`src/rtl/ga_pkg.sv`:
```
// rtl/ga_pkg.sv - shared constants, sentinels and state encoding for the fitness scheduler
package ga_pkg;

    localparam int N_POP    = 50;
    localparam int DIST_W   = 12;
    localparam int IDX_W    = 6;
    localparam int GENOME_W = 150;

    // "No candidate yet" markers for the top-two trackers and the timeout result.
    localparam logic [DIST_W-1:0] DIST_ONES = '1;
    localparam logic [IDX_W-1:0]  IDX_ONES  = '1;

    typedef enum logic [2:0] {
        ST_IDLE,
        ST_LAUNCH,
        ST_WAIT,
        ST_SCAN,
        ST_REPORT
    } state_t;

endpackage

```
`src/rtl/min2_tracker.sv`:
```
// rtl/min2_tracker.sv - combinational top-two (smallest) distance update
//
// Ports:
//   best_dist/best_idx, second_dist/second_idx : current ranking
//   cand_dist/cand_idx                         : candidate individual
//   nxt_*                                      : ranking after considering the candidate
// Strict less-than keeps an earlier (lower-index) individual ahead on ties.
module min2_tracker #(
    parameter int DIST_W = ga_pkg::DIST_W,
    parameter int IDX_W  = ga_pkg::IDX_W
) (
    input  logic [DIST_W-1:0] best_dist,
    input  logic [IDX_W-1:0]  best_idx,
    input  logic [DIST_W-1:0] second_dist,
    input  logic [IDX_W-1:0]  second_idx,
    input  logic [DIST_W-1:0] cand_dist,
    input  logic [IDX_W-1:0]  cand_idx,
    output logic [DIST_W-1:0] nxt_best_dist,
    output logic [IDX_W-1:0]  nxt_best_idx,
    output logic [DIST_W-1:0] nxt_second_dist,
    output logic [IDX_W-1:0]  nxt_second_idx
);

    always_comb begin
        nxt_best_dist   = best_dist;
        nxt_best_idx    = best_idx;
        nxt_second_dist = second_dist;
        nxt_second_idx  = second_idx;
        if (cand_dist < best_dist) begin
            nxt_second_dist = best_dist;
            nxt_second_idx  = best_idx;
            nxt_best_dist   = cand_dist;
            nxt_best_idx    = cand_idx;
        end else if (cand_dist < second_dist) begin
            nxt_second_dist = cand_dist;
            nxt_second_idx  = cand_idx;
        end
    end

endmodule

```
`src/rtl/fitness_sched.sv`:
```
// rtl/fitness_sched.sv - sequences one population fitness evaluation and ranks the two best
//
// Ports:
//   clk, rst_n            : clock, asynchronous active-low reset
//   go                    : start an evaluation (ignored while busy)
//   cd_start / cd_done    : launch pulse to / completion from the distance array
//   distances             : packed distances, individual i at [i*DIST_W +: DIST_W]
//   busy, done            : not-idle flag, one-cycle result-valid pulse
//   best_* / second_*     : index and distance of the smallest / second smallest
//   timeout               : evaluation aborted by the WAIT watchdog (sticky until next go)
// Build option: define FITNESS_SCHED_WATCHDOG_EN to bound WAIT to TIMEOUT_CYC cycles.
module fitness_sched
    import ga_pkg::*;
#(
    parameter int N_POP       = ga_pkg::N_POP,
    parameter int DIST_W      = ga_pkg::DIST_W,
    parameter int IDX_W       = ga_pkg::IDX_W,
    parameter int TIMEOUT_CYC = 4096
) (
    input  logic                    clk,
    input  logic                    rst_n,
    input  logic                    go,
    output logic                    cd_start,
    input  logic                    cd_done,
    input  logic [N_POP*DIST_W-1:0] distances,
    output logic                    busy,
    output logic                    done,
    output logic [IDX_W-1:0]        best_idx,
    output logic [DIST_W-1:0]       best_dist,
    output logic [IDX_W-1:0]        second_idx,
    output logic [DIST_W-1:0]       second_dist,
    output logic                    timeout
);

    state_t                  state_q, state_d;
    logic                    cd_done_q, cd_done_d;
    logic                    armed_q, armed_d;
    logic [IDX_W-1:0]        scan_idx_q, scan_idx_d;
    logic [N_POP*DIST_W-1:0] snap_q, snap_d;
    logic [DIST_W-1:0]       trk_bd_q, trk_bd_d, trk_sd_q, trk_sd_d;
    logic [IDX_W-1:0]        trk_bi_q, trk_bi_d, trk_si_q, trk_si_d;
    logic [DIST_W-1:0]       res_bd_q, res_bd_d, res_sd_q, res_sd_d;
    logic [IDX_W-1:0]        res_bi_q, res_bi_d, res_si_q, res_si_d;
    logic                    timeout_q, timeout_d;
    logic                    busy_q, busy_d, done_q, done_d, cd_start_q, cd_start_d;

    logic [DIST_W-1:0]       nxt_bd, nxt_sd, cand_dist;
    logic [IDX_W-1:0]        nxt_bi, nxt_si;

`ifdef FITNESS_SCHED_WATCHDOG_EN
    localparam int WD_W = $clog2(TIMEOUT_CYC + 1);
    logic [WD_W-1:0] wd_cnt_q, wd_cnt_d;
`endif

    assign cand_dist = snap_q[int'(scan_idx_q)*DIST_W +: DIST_W];

    min2_tracker #(.DIST_W(DIST_W), .IDX_W(IDX_W)) u_min2 (
        .best_dist       (trk_bd_q),
        .best_idx        (trk_bi_q),
        .second_dist     (trk_sd_q),
        .second_idx      (trk_si_q),
        .cand_dist       (cand_dist),
        .cand_idx        (scan_idx_q),
        .nxt_best_dist   (nxt_bd),
        .nxt_best_idx    (nxt_bi),
        .nxt_second_dist (nxt_sd),
        .nxt_second_idx  (nxt_si)
    );

    always_comb begin
        state_d    = state_q;
        cd_done_d  = cd_done;   // cd_done is a wide AND from the array; take it through a flop
        armed_d    = armed_q;
        scan_idx_d = scan_idx_q;
        snap_d     = snap_q;
        trk_bd_d   = trk_bd_q;
        trk_bi_d   = trk_bi_q;
        trk_sd_d   = trk_sd_q;
        trk_si_d   = trk_si_q;
        res_bd_d   = res_bd_q;
        res_bi_d   = res_bi_q;
        res_sd_d   = res_sd_q;
        res_si_d   = res_si_q;
        timeout_d  = timeout_q;
`ifdef FITNESS_SCHED_WATCHDOG_EN
        wd_cnt_d   = wd_cnt_q;
`endif
        case (state_q)
            ST_IDLE: begin
                if (go) begin
                    state_d   = ST_LAUNCH;
                    timeout_d = 1'b0;
                end
            end
            ST_LAUNCH: begin
                state_d = ST_WAIT;
                armed_d = 1'b0;
`ifdef FITNESS_SCHED_WATCHDOG_EN
                wd_cnt_d = '0;
`endif
            end
            ST_WAIT: begin
                // A done level left over from a previous run must drop before it counts.
                if (armed_q && cd_done_q) begin
                    state_d    = ST_SCAN;
                    snap_d     = distances;
                    scan_idx_d = '0;
                    trk_bd_d   = '1;
                    trk_bi_d   = '1;
                    trk_sd_d   = '1;
                    trk_si_d   = '1;
                end else begin
                    if (!cd_done_q) armed_d = 1'b1;
`ifdef FITNESS_SCHED_WATCHDOG_EN
                    if (wd_cnt_q == WD_W'(TIMEOUT_CYC - 1)) begin
                        state_d   = ST_REPORT;
                        timeout_d = 1'b1;
                        res_bd_d  = '1;
                        res_bi_d  = '1;
                        res_sd_d  = '1;
                        res_si_d  = '1;
                    end else begin
                        wd_cnt_d = wd_cnt_q + 1'b1;
                    end
`endif
                end
            end
            ST_SCAN: begin
                trk_bd_d   = nxt_bd;
                trk_bi_d   = nxt_bi;
                trk_sd_d   = nxt_sd;
                trk_si_d   = nxt_si;
                scan_idx_d = scan_idx_q + 1'b1;
                if (scan_idx_q == IDX_W'(N_POP - 1)) begin
                    state_d  = ST_REPORT;
                    res_bd_d = nxt_bd;
                    res_bi_d = nxt_bi;
                    res_sd_d = nxt_sd;
                    res_si_d = nxt_si;
                end
            end
            ST_REPORT: state_d = ST_IDLE;
            default:   state_d = ST_IDLE;
        endcase
        busy_d     = (state_d != ST_IDLE);
        cd_start_d = (state_d == ST_LAUNCH);
        done_d     = (state_d == ST_REPORT);
    end

    always_ff @(posedge clk or negedge rst_n) begin
        if (!rst_n) begin
            state_q    <= ST_IDLE;
            cd_done_q  <= 1'b0;
            armed_q    <= 1'b0;
            scan_idx_q <= '0;
            snap_q     <= '0;
            trk_bd_q   <= '1;
            trk_bi_q   <= '1;
            trk_sd_q   <= '1;
            trk_si_q   <= '1;
            res_bd_q   <= '1;
            res_bi_q   <= '1;
            res_sd_q   <= '1;
            res_si_q   <= '1;
            timeout_q  <= 1'b0;
            busy_q     <= 1'b0;
            done_q     <= 1'b0;
            cd_start_q <= 1'b0;
`ifdef FITNESS_SCHED_WATCHDOG_EN
            wd_cnt_q   <= '0;
`endif
        end else begin
            state_q    <= state_d;
            cd_done_q  <= cd_done_d;
            armed_q    <= armed_d;
            scan_idx_q <= scan_idx_d;
            snap_q     <= snap_d;
            trk_bd_q   <= trk_bd_d;
            trk_bi_q   <= trk_bi_d;
            trk_sd_q   <= trk_sd_d;
            trk_si_q   <= trk_si_d;
            res_bd_q   <= res_bd_d;
            res_bi_q   <= res_bi_d;
            res_sd_q   <= res_sd_d;
            res_si_q   <= res_si_d;
            timeout_q  <= timeout_d;
            busy_q     <= busy_d;
            done_q     <= done_d;
            cd_start_q <= cd_start_d;
`ifdef FITNESS_SCHED_WATCHDOG_EN
            wd_cnt_q   <= wd_cnt_d;
`endif
        end
    end

    assign cd_start    = cd_start_q;
    assign busy        = busy_q;
    assign done        = done_q;
    assign timeout     = timeout_q;
    assign best_idx    = res_bi_q;
    assign best_dist   = res_bd_q;
    assign second_idx  = res_si_q;
    assign second_dist = res_sd_q;

endmodule
```
`config.mk`:
```
export PLATFORM = ihp-sg13g2
export DESIGN_NAME = fitness_sched
export DESIGN_NICKNAME = d
export VERILOG_FILES = /design/src/rtl/ga_pkg.sv /design/src/rtl/min2_tracker.sv /design/src/rtl/fitness_sched.sv
export SDC_FILE = /design/constraint.sdc
export NUM_CORES = 2
export LEC_CHECK = 0
export ABC_AREA = 1
export BUFFER_PORTS_ARGS = -buffer_cell sg13g2_buf_4
export CAP_MARGIN = 10
export CORE_AREA = 18 18 337 420
export DETAILED_ROUTE_END_ITERATION = 12
export DIE_AREA = 0 0 355 438
export GPL_TIMING_DRIVEN = 0
export HOLD_SLACK_MARGIN = 0.15
export PLACE_DENSITY = 0.8
export SLEW_MARGIN = 20
export SYNTH_ARGS = -nofsm -noshare
export SYNTH_HDL_FRONTEND = slang
export SYNTH_HIERARCHICAL = 1
export SYNTH_SLANG_ARGS = --single-unit
```
`constraint.sdc`:
```
create_clock -name clk -period 3.05 [get_ports clk]
set_input_delay 0.305 -clock clk [delete_from_list [all_inputs] [get_ports clk]]
set_output_delay 0.305 -clock clk [all_outputs]
set_load 0.01 [all_outputs]
```
`ihp-sg13g2_excerpts/config.mk`:
```
# From ihp-sg13g2/config.mk (excerpt)
# The design's config.mk overrides what is set with ?=.
export DONT_USE_CELLS += \
sg13g2_lgcp_1 \
sg13g2_sighold \
sg13g2_slgcp_1 \
sg13g2_dfrbp_2
export MIN_ROUTING_LAYER    ?= Metal2
export MAX_ROUTING_LAYER    ?= Metal5
```
`ihp-sg13g2_excerpts/tech.lef`:
```
# From ihp-sg13g2/lef/sg13g2_tech.lef (excerpt)
LAYER Metal1
  TYPE ROUTING ;
  DIRECTION HORIZONTAL ;
  PITCH 0.42 ;
  WIDTH 0.16 ;
END Metal1
LAYER Metal2
  TYPE ROUTING ;
  DIRECTION VERTICAL ;
  PITCH 0.48 ;
  WIDTH 0.20 ;
END Metal2
LAYER Metal3
  TYPE ROUTING ;
  DIRECTION HORIZONTAL ;
  PITCH 0.42 ;
  WIDTH 0.20 ;
END Metal3
LAYER Metal4
  TYPE ROUTING ;
  DIRECTION VERTICAL ;
  PITCH 0.48 ;
  WIDTH 0.20 ;
END Metal4
LAYER Metal5
  TYPE ROUTING ;
  DIRECTION HORIZONTAL ;
  PITCH 0.42 ;
  WIDTH 0.20 ;
END Metal5
# From ihp-sg13g2/lef/sg13g2_stdcell.lef (excerpt)
SITE CoreSite
  CLASS CORE ;
  SIZE 0.48 BY 3.78 ;
END CoreSite
```
`ihp-sg13g2_excerpts/setRC.tcl`:
```
# From ihp-sg13g2/setRC.tcl (excerpt)
# Resistance in kohm and capacitance in pF, per um of wire. Final timing uses extracted values instead.
set_layer_rc -layer Metal2 -resistance 2.53519E-03 -capacitance 1.69121E-04
set_layer_rc -layer Metal3 -resistance 1.54329E-03 -capacitance 1.82832E-04
set_layer_rc -layer Metal4 -resistance 6.31424E-04 -capacitance 1.66454E-04
set_layer_rc -layer Metal5 -resistance 6.84051E-04 -capacitance 8.57431E-05
set_wire_rc -signal -resistance 2.07259E-03 -capacitance 1.73072E-04
set_wire_rc -clock -resistance 2.48603E-03 -capacitance 1.44812E-04
```
`ihp-sg13g2_excerpts/cells.lib`:
```
/* An excerpt, not the whole library; the values are those that the flow read. It holds, for a
   selection of cell families, the type with the most instances after synthesis. Some cells of the
   worst setup path after synthesis are included. Some of that path's arcs have their delay table,
   with only the index points near the path's slews and loads. Everything else is left out. */
/* ihp-sg13g2/lib/sg13g2_stdcell_typ_1p20V_25C.lib */
library (sg13g2_stdcell_typ_1p20V_25C) {
  delay_model : table_lookup;
  capacitive_load_unit (1,pf);
  leakage_power_unit : "1pW";
  time_unit : "1ns";
  voltage_unit : "1V";
  nom_temperature : 25;
  nom_voltage : 1.2;
  operating_conditions (sg13g2_stdcell_typ_1p20V_25C) {
    process : 1;
    temperature : 25;
    voltage : 1.2;
  }
  lu_table_template (TIMING_DELAY_7x7ds1) {
    variable_1 : input_net_transition;
    variable_2 : total_output_net_capacitance;
  }
  cell (sg13g2_a21oi_1) {
    area : 9.072;
    cell_leakage_power : 114.477;
    pin (Y) {
      direction : "output";
      function : "!((A1*A2)+B1)";
      timing () {
        related_pin : "A1";
        timing_sense : negative_unate;
        timing_type : combinational;
        cell_rise (TIMING_DELAY_7x7ds1) {
          index_1 ("0.0186, 0.0966");
          index_2 ("0.001, 0.0234, 0.039");
          values ( \
            "0.0469102, 0.178703, 0.268736", \
            "0.0726478, 0.211162, 0.301619" \
          );
        }
      }
    }
    pin (A1) {
      direction : "input";
      capacitance : 0.00301392;
    }
    pin (A2) {
      direction : "input";
      capacitance : 0.00304949;
    }
    pin (B1) {
      direction : "input";
      capacitance : 0.00287829;
    }
  }
  cell (sg13g2_buf_16) {
    area : 45.36;
    pin (X) {
      direction : "output";
      function : "A";
      timing () {
        related_pin : "A";
        timing_sense : positive_unate;
        timing_type : combinational;
        cell_rise (TIMING_DELAY_7x7ds1) {
          index_1 ("0.0186, 0.0966");
          index_2 ("0.001, 0.3744, 0.624");
          values ( \
            "0.0559696, 0.129942, 0.174003", \
            "0.09361, 0.168776, 0.212744" \
          );
        }
      }
    }
    pin (A) {
      direction : "input";
      capacitance : 0.0170499;
    }
  }
  cell (sg13g2_dfrbpq_1) {
    area : 48.9888;
    cell_leakage_power : 510.516;
    pin (Q) {
      direction : "output";
      function : "IQ";
      timing () {
        related_pin : "CLK";
        timing_sense : non_unate;
        timing_type : rising_edge;
        cell_fall (TIMING_DELAY_7x7ds1) {
          index_1 ("0.0186, 0.0966");
          index_2 ("0.001, 0.0234");
          values ( \
            "0.154285, 0.209118", \
            "0.191894, 0.246853" \
          );
        }
      }
    }
    pin (CLK) {
      direction : "input";
      capacitance : 0.00276968;
    }
    pin (D) {
      direction : "input";
      capacitance : 0.00141962;
    }
    pin (RESET_B) {
      direction : "input";
      capacitance : 0.00508666;
    }
    ff (IQ,IQN) {
      clear : "RESET_B'";
      clocked_on : "CLK";
      next_state : "D";
    }
  }
  cell (sg13g2_inv_4) {
    area : 10.8864;
    pin (Y) {
      direction : "output";
      function : "!(A)";
      timing () {
        related_pin : "A";
        timing_sense : negative_unate;
        timing_type : combinational;
        cell_rise (TIMING_DELAY_7x7ds1) {
          index_1 ("0.0186, 0.0966");
          index_2 ("0.001, 0.0936");
          values ( \
            "0.01671, 0.0844096", \
            "0.031066, 0.126824" \
          );
        }
      }
    }
    pin (A) {
      direction : "input";
      capacitance : 0.0112211;
    }
  }
  cell (sg13g2_mux2_1) {
    area : 18.144;
    cell_leakage_power : 246.339;
    pin (X) {
      direction : "output";
      function : "(!S*A0)+(S*A1)";
    }
    pin (A0) {
      direction : "input";
      capacitance : 0.00278055;
    }
    pin (A1) {
      direction : "input";
      capacitance : 0.00288461;
    }
    pin (S) {
      direction : "input";
      capacitance : 0.00505031;
    }
  }
  cell (sg13g2_nand2_1) {
    area : 7.2576;
    cell_leakage_power : 81.2456;
    pin (Y) {
      direction : "output";
      function : "!(A*B)";
    }
    pin (A) {
      direction : "input";
      capacitance : 0.00288593;
    }
    pin (B) {
      direction : "input";
      capacitance : 0.00297812;
    }
  }
  cell (sg13g2_nand2_2) {
    area : 10.8864;
    pin (Y) {
      direction : "output";
      function : "!(A*B)";
      timing () {
        related_pin : "A";
        timing_sense : negative_unate;
        timing_type : combinational;
        cell_rise (TIMING_DELAY_7x7ds1) {
          index_1 ("0.0186, 0.0966");
          index_2 ("0.001, 0.0468, 0.078");
          values ( \
            "0.0204448, 0.0866931, 0.130066", \
            "0.0389719, 0.129352, 0.17423" \
          );
        }
      }
    }
    pin (A) {
      direction : "input";
      capacitance : 0.00559162;
    }
    pin (B) {
      direction : "input";
      capacitance : 0.00571313;
    }
  }
  cell (sg13g2_nor2_1) {
    area : 7.2576;
    cell_leakage_power : 82.9235;
    pin (Y) {
      direction : "output";
      function : "!(A+B)";
    }
    pin (A) {
      direction : "input";
      capacitance : 0.00304068;
    }
    pin (B) {
      direction : "input";
      capacitance : 0.00291906;
    }
  }
  cell (sg13g2_nor2_2) {
    area : 10.8864;
    pin (Y) {
      direction : "output";
      function : "!(A+B)";
      timing () {
        related_pin : "B";
        timing_sense : negative_unate;
        timing_type : combinational;
        cell_fall (TIMING_DELAY_7x7ds1) {
          index_1 ("0.0186, 0.0966, 0.174");
          index_2 ("0.001, 0.0234");
          values ( \
            "0.0197571, 0.0476104", \
            "0.0386333, 0.0870498", \
            "0.0485818, 0.112864" \
          );
        }
      }
    }
    pin (A) {
      direction : "input";
      capacitance : 0.00580332;
    }
    pin (B) {
      direction : "input";
      capacitance : 0.00560432;
    }
  }
}
```
# Cells and area after synthesis, for the excerpt's cell types
[synth_cells_by_type] lib_cell="dfrbpq_1" n=685 total_area_um2=33557.3
[synth_cells_by_type] lib_cell="mux2_1" n=533 total_area_um2=9670.8
[synth_cells_by_type] lib_cell="nand2_1" n=483 total_area_um2=3505.4
[synth_cells_by_type] lib_cell="a21oi_1" n=232 total_area_um2=2104.7
[synth_cells_by_type] lib_cell="nor2_1" n=190 total_area_um2=1378.9
[synth_cells_by_type] lib_cell="nand2_2" n=48 total_area_um2=522.5
[synth_cells_by_type] lib_cell="buf_16" n=12 total_area_um2=544.3
[synth_cells_by_type] lib_cell="nor2_2" n=5 total_area_um2=54.4
[synth_cells_by_type] lib_cell="inv_4" n=2 total_area_um2=21.8
[synth_cells_by_type] lib_cell="other types (26)" n=1077 total_area_um2=10496.9
[synth_cells_by_type] lib_cell="all cells" n=3267 total_area_um2=61857.2

# Cell delays on the worst setup path before layout
# Ideal clock, no wire load.
[synth_launch] path_type="reg2reg" launch_clock_arrival_ns=0.0000
[synth_arcs] lib_cell="dfrbpq_1" arc="CLK->Q" edges="rise->fall" in_slew_ns=0.0000 output_load_pF=0.0225 cell_delay_ns=0.1979 out_arrival_ns=0.1979
[synth_arcs] lib_cell="buf_16" arc="A->X" edges="fall->fall" in_slew_ns=0.0761 output_load_pF=0.0436 cell_delay_ns=0.0981 out_arrival_ns=0.2960
[synth_arcs] lib_cell="inv_4" arc="A->Y" edges="fall->rise" in_slew_ns=0.0260 output_load_pF=0.0173 cell_delay_ns=0.0305 out_arrival_ns=0.3265
[synth_arcs] lib_cell="buf_16" arc="A->X" edges="rise->rise" in_slew_ns=0.0265 output_load_pF=0.0275 cell_delay_ns=0.0650 out_arrival_ns=0.3915
[synth_arcs] lib_cell="nor2_2" arc="B->Y" edges="rise->fall" in_slew_ns=0.0212 output_load_pF=0.0084 cell_delay_ns=0.0298 out_arrival_ns=0.4214
[synth_arcs] lib_cell="buf_8" arc="A->X" edges="fall->fall" in_slew_ns=0.0262 output_load_pF=0.0476 cell_delay_ns=0.0831 out_arrival_ns=0.5045
[synth_arcs] lib_cell="buf_16" arc="A->X" edges="fall->fall" in_slew_ns=0.0334 output_load_pF=0.0424 cell_delay_ns=0.0776 out_arrival_ns=0.5820
[synth_arcs] lib_cell="buf_16" arc="A->X" edges="fall->fall" in_slew_ns=0.0244 output_load_pF=0.0488 cell_delay_ns=0.0744 out_arrival_ns=0.6564
[synth_arcs] lib_cell="buf_8" arc="A->X" edges="fall->fall" in_slew_ns=0.0252 output_load_pF=0.0330 cell_delay_ns=0.0775 out_arrival_ns=0.7339
[synth_arcs] lib_cell="a21oi_1" arc="A1->Y" edges="fall->rise" in_slew_ns=0.0281 output_load_pF=0.0031 cell_delay_ns=0.0626 out_arrival_ns=0.7965
[synth_arcs] lib_cell="nand3_1" arc="B->Y" edges="rise->fall" in_slew_ns=0.0651 output_load_pF=0.0029 cell_delay_ns=0.0805 out_arrival_ns=0.8769
[synth_arcs] lib_cell="nand3_1" arc="C->Y" edges="fall->rise" in_slew_ns=0.0537 output_load_pF=0.0031 cell_delay_ns=0.0517 out_arrival_ns=0.9286
[synth_arcs] lib_cell="[10 not listed]"
[synth_arcs] lib_cell="nand2_2" arc="A->Y" edges="fall->rise" in_slew_ns=0.0325 output_load_pF=0.0057 cell_delay_ns=0.0310 out_arrival_ns=1.5629
[synth_arcs] lib_cell="nand2_2" arc="A->Y" edges="rise->fall" in_slew_ns=0.0334 output_load_pF=0.0055 cell_delay_ns=0.0420 out_arrival_ns=1.6049
[synth_arcs] lib_cell="nand2_2" arc="A->Y" edges="fall->rise" in_slew_ns=0.0379 output_load_pF=0.0057 cell_delay_ns=0.0324 out_arrival_ns=1.6374
[synth_arcs] lib_cell="nand2_2" arc="A->Y" edges="rise->fall" in_slew_ns=0.0264 output_load_pF=0.0055 cell_delay_ns=0.0400 out_arrival_ns=1.6773
[synth_arcs] lib_cell="nand2_2" arc="A->Y" edges="fall->rise" in_slew_ns=0.0350 output_load_pF=0.0057 cell_delay_ns=0.0316 out_arrival_ns=1.7090
[synth_arcs] lib_cell="nand2_2" arc="A->Y" edges="rise->fall" in_slew_ns=0.0334 output_load_pF=0.0276 cell_delay_ns=0.0926 out_arrival_ns=1.8015
[synth_arcs] lib_cell="buf_1" arc="A->X" edges="fall->fall" in_slew_ns=0.0983 output_load_pF=0.0284 cell_delay_ns=0.1539 out_arrival_ns=1.9554
[synth_arcs] lib_cell="nand3_1" arc="A->Y" edges="fall->rise" in_slew_ns=0.0953 output_load_pF=0.0031 cell_delay_ns=0.0566 out_arrival_ns=2.0121
[synth_arcs] lib_cell="nand2_1" arc="B->Y" edges="rise->fall" in_slew_ns=0.0424 output_load_pF=0.0055 cell_delay_ns=0.0620 out_arrival_ns=2.0741
[synth_arcs] lib_cell="nand2_2" arc="A->Y" edges="fall->rise" in_slew_ns=0.0472 output_load_pF=0.0057 cell_delay_ns=0.0349 out_arrival_ns=2.1090
[synth_arcs] lib_cell="nand2_2" arc="A->Y" edges="rise->fall" in_slew_ns=0.0282 output_load_pF=0.0066 cell_delay_ns=0.0429 out_arrival_ns=2.1519
[synth_arcs] lib_cell="o21ai_1" arc="A1->Y" edges="fall->rise" in_slew_ns=0.0340 output_load_pF=0.0014 cell_delay_ns=0.0753 out_arrival_ns=2.2272
[synth_capture] arrival_time_ns=2.2272 t_required_ns=2.9199 slack_ns=0.6927

==> results.toml <==
[place]
dp_hpwl_um = 180000
portBuffers = 642
place.gp.congestion = 0.600
place_area_um2 = 73600

[synth]
synth_nets = 3871
synth_top_area_share_pct = 54.2
yosysMostFrequentCell = "dfrbpq_1"
synthTopCellsByCount = "685 x dfrbpq_1, 533 x mux2_1, 483 x nand2_1"
synth_top_area_cell = "dfrbpq_1"
synth_seq_cells = 685
synth_ff_type = "dfrbpq_1"
synth_warnings = 4
avgSynthCellArea_um2 = 18.9
synth_top_cells_by_area = "dfrbpq_1 54%, mux2_1 16%, nand2_1 5.7%"
syn_area_um2 = 61900
ys_seq_area_share_pct = 54.2
synth_cells = 3267
yosysUniqueCellTypes = 35

[pwr]
power.total_mw = 48.4
power.density_nw_per_um2 = 522
ir_drop_v = 0.0236
p_leak_nw = 3360

[critical_path]
r2r_slack_ns = -0.30
crit_arrival_ns = 3.56
crit_top_cell = "nand2_2"
crit_fanout = 8
cpMaxStageDelayCell = "dfrbpq_2"
critical_path_class = "flop to flop"
crit_required_ns = 3.25
start_kind = "flop"
end_kind = "flop"
slowest_delay_ns = 0.24
r2r_cells = 38

[timing]
finalHoldViolCount = 0
fin_ws_ns = -0.305
period_share_pct = 110
rsz0062_at_grt = "true"
tightest_slew_ns = 0.612
setup-violations-final = 68
fin_skew_ns = 0.0329
relSlewSlack_pct = 75.6
timing.fmax_ghz = 0.298
drv_fanout = 1
min_period_ns = 3.35
drv_slew = 0
fin_tns_setup_ns = -16.44

[cells_and_area]
layout-drive-gt1-share_pct = 24.9
insertedDiodeCount = 0
nets = 5670
design_area_um2 = 92600
area_delta_synth_final_pct = 49.7
fin_util_pct = 72.5

[floorplanning]
core_um2 = 128000
nWellTaps = 0
start_util_pct = 48.4
die_x_um = 355
die_height_um = 438
rows = 106
die-area_um2 = 155000
ioPinCount = 644

[clocking]
clk_latency_ns = 0.37
htree_levels = 4
cts_buffers = 103
cts-root-buf = "buf_16"
cts_tree = "done"
clk_path_buf_depth = 3
cts_sinks = 685
clk_pin_slew_worst_paths_ns = 0.03

[grt]
grt_remaining_overflow = 0
grt_pass1_wl_um = 350000
grt_max_degree = 17
grt_pass1_vias = 34500
grt_usage_pct = 21.5
antenna_found_initial = 3

[drt]
wl_per_cell_um = 52.0
finalWirelength_um = 264000
first_pass_iters = 7
antenna_left = 0
drcViolationCount = 0
dr_total_vias = 36400
vias_per_cell = 7.18
drt_iter0_markers = 4075

[run]
max_cap_violations = 0

[worst_hold_path]
min_path_cells = 2
hp-class = "flop to flop"

[status]
status = "finished with violations"
failed_checks = "max-fanout violations, negative setup slack"
-- layer usage --
layer / global-route usage [%] / wire [um] / up-vias
Metal1: - / - / 15100
Metal2: 49.6 / 114000 / 17700
Metal3: 31.3 / 108000 / 3365
Metal4: 7.10 / 39500 / 205
Metal5: 0.474 / 2650 / -
-- logic make-up (layout without fill, tap and decap cells) --
group,after synthesis,in the layout,synth area share [%]
simple gates,1221,1221,16.1
compound gates,411,411,6.16
other cells,1,1,0.0117
flops,685,685,54.2
xor+xnor,3,3,0.0704
buf+inv,413,2221,7.73
mux,533,533,15.6
-- placed cells by master, fill, tap and decap left out, types with 23 or more instances in the layout --
cell type / instances
buf_4: 756
dfrbpq_1: 681
nor3_1: 23
nand2_2: 102
nand2_1: 429
buf_2: 75
nor2_1: 176
buf_16: 182
buf_1: 330
nand3_1: 257
dlygate4sd3_1: 602
buf_8: 80
nand2b_1: 163
mux2_1: 533
o21ai_1: 142
a22oi_1: 31
inv_1: 178
nor2b_1: 39
a21oi_1: 220
-- worst max-delay path: cells and delay by family, from the launching register on --
kind / cells / cell delay [ns]
AOI/OAI and AO/OA: 3 / 0.25
buffers and inverters: 12 / 0.95
DFF: 1 / 0.24
and+or+nand+nor: 23 / 1.72
-- cell type report --
cell class	count	area [um^2]
multi-input combinational	2168	23800
inverter	196	1180
sequential	685	33600
timing repair buffer	1696	24500
buffer	215	4330
fill	4606	35100
tie	1	7.26
clock buffer	114	5150
-- per-stage QoR --
| stage | hold WS [ns] | setup WS, ns | std cells |
|---|---|---|---|
| finish | 0.287 | -0.305 | 5075 |
| global route | 0.302 | -0.470 | 5075 |
| CTS | 0.289 | -0.0596 | 5051 |
| detailed placement | 0.281 | -1.95 | 4238 |
| global placement | 0.277 | -2.05 | 3909 |
| floorplan | 0.267 | 0.693 | 3267 |
-- power by group --
part / switching (mW) / internal, mW
Combinational: 10.5 / 9.72
Clock: 2.98 / 5.40
Sequential: 1.76 / 18.0
-- timing repair --
action | in CTS | in global routing
endpoints found under the setup margin | 72 | 70
cloned | 0 | 0
setup buffers | 101 | 30
pin swaps | 114 | 48
hold buffers | 602 | 0
hold endpoints to repair | 602 | 0
gates resized for setup | 409 | 45
-- state kept, by name, summed over array words and instances (netlist names), 12 cells and up --
signal and flops:
snap_q 600, trk_sd_q 12, trk_bd_q 12, best_dist 12, second_dist 12
-- final timing paths --
kind	to	from
hold / removal	best_idx[2]	best_idx[2]
min in group asynchronous	snap_q[99]	rst_n
setup / recovery	second_dist[9]	scan_idx_q[0]
max in group asynchronous	snap_q[546]	rst_n
setup reg to reg	second_dist[9]	scan_idx_q[0]
hold reg to reg	best_idx[2]	best_idx[2]
Note: power is estimated with default switching activity, not from simulation.
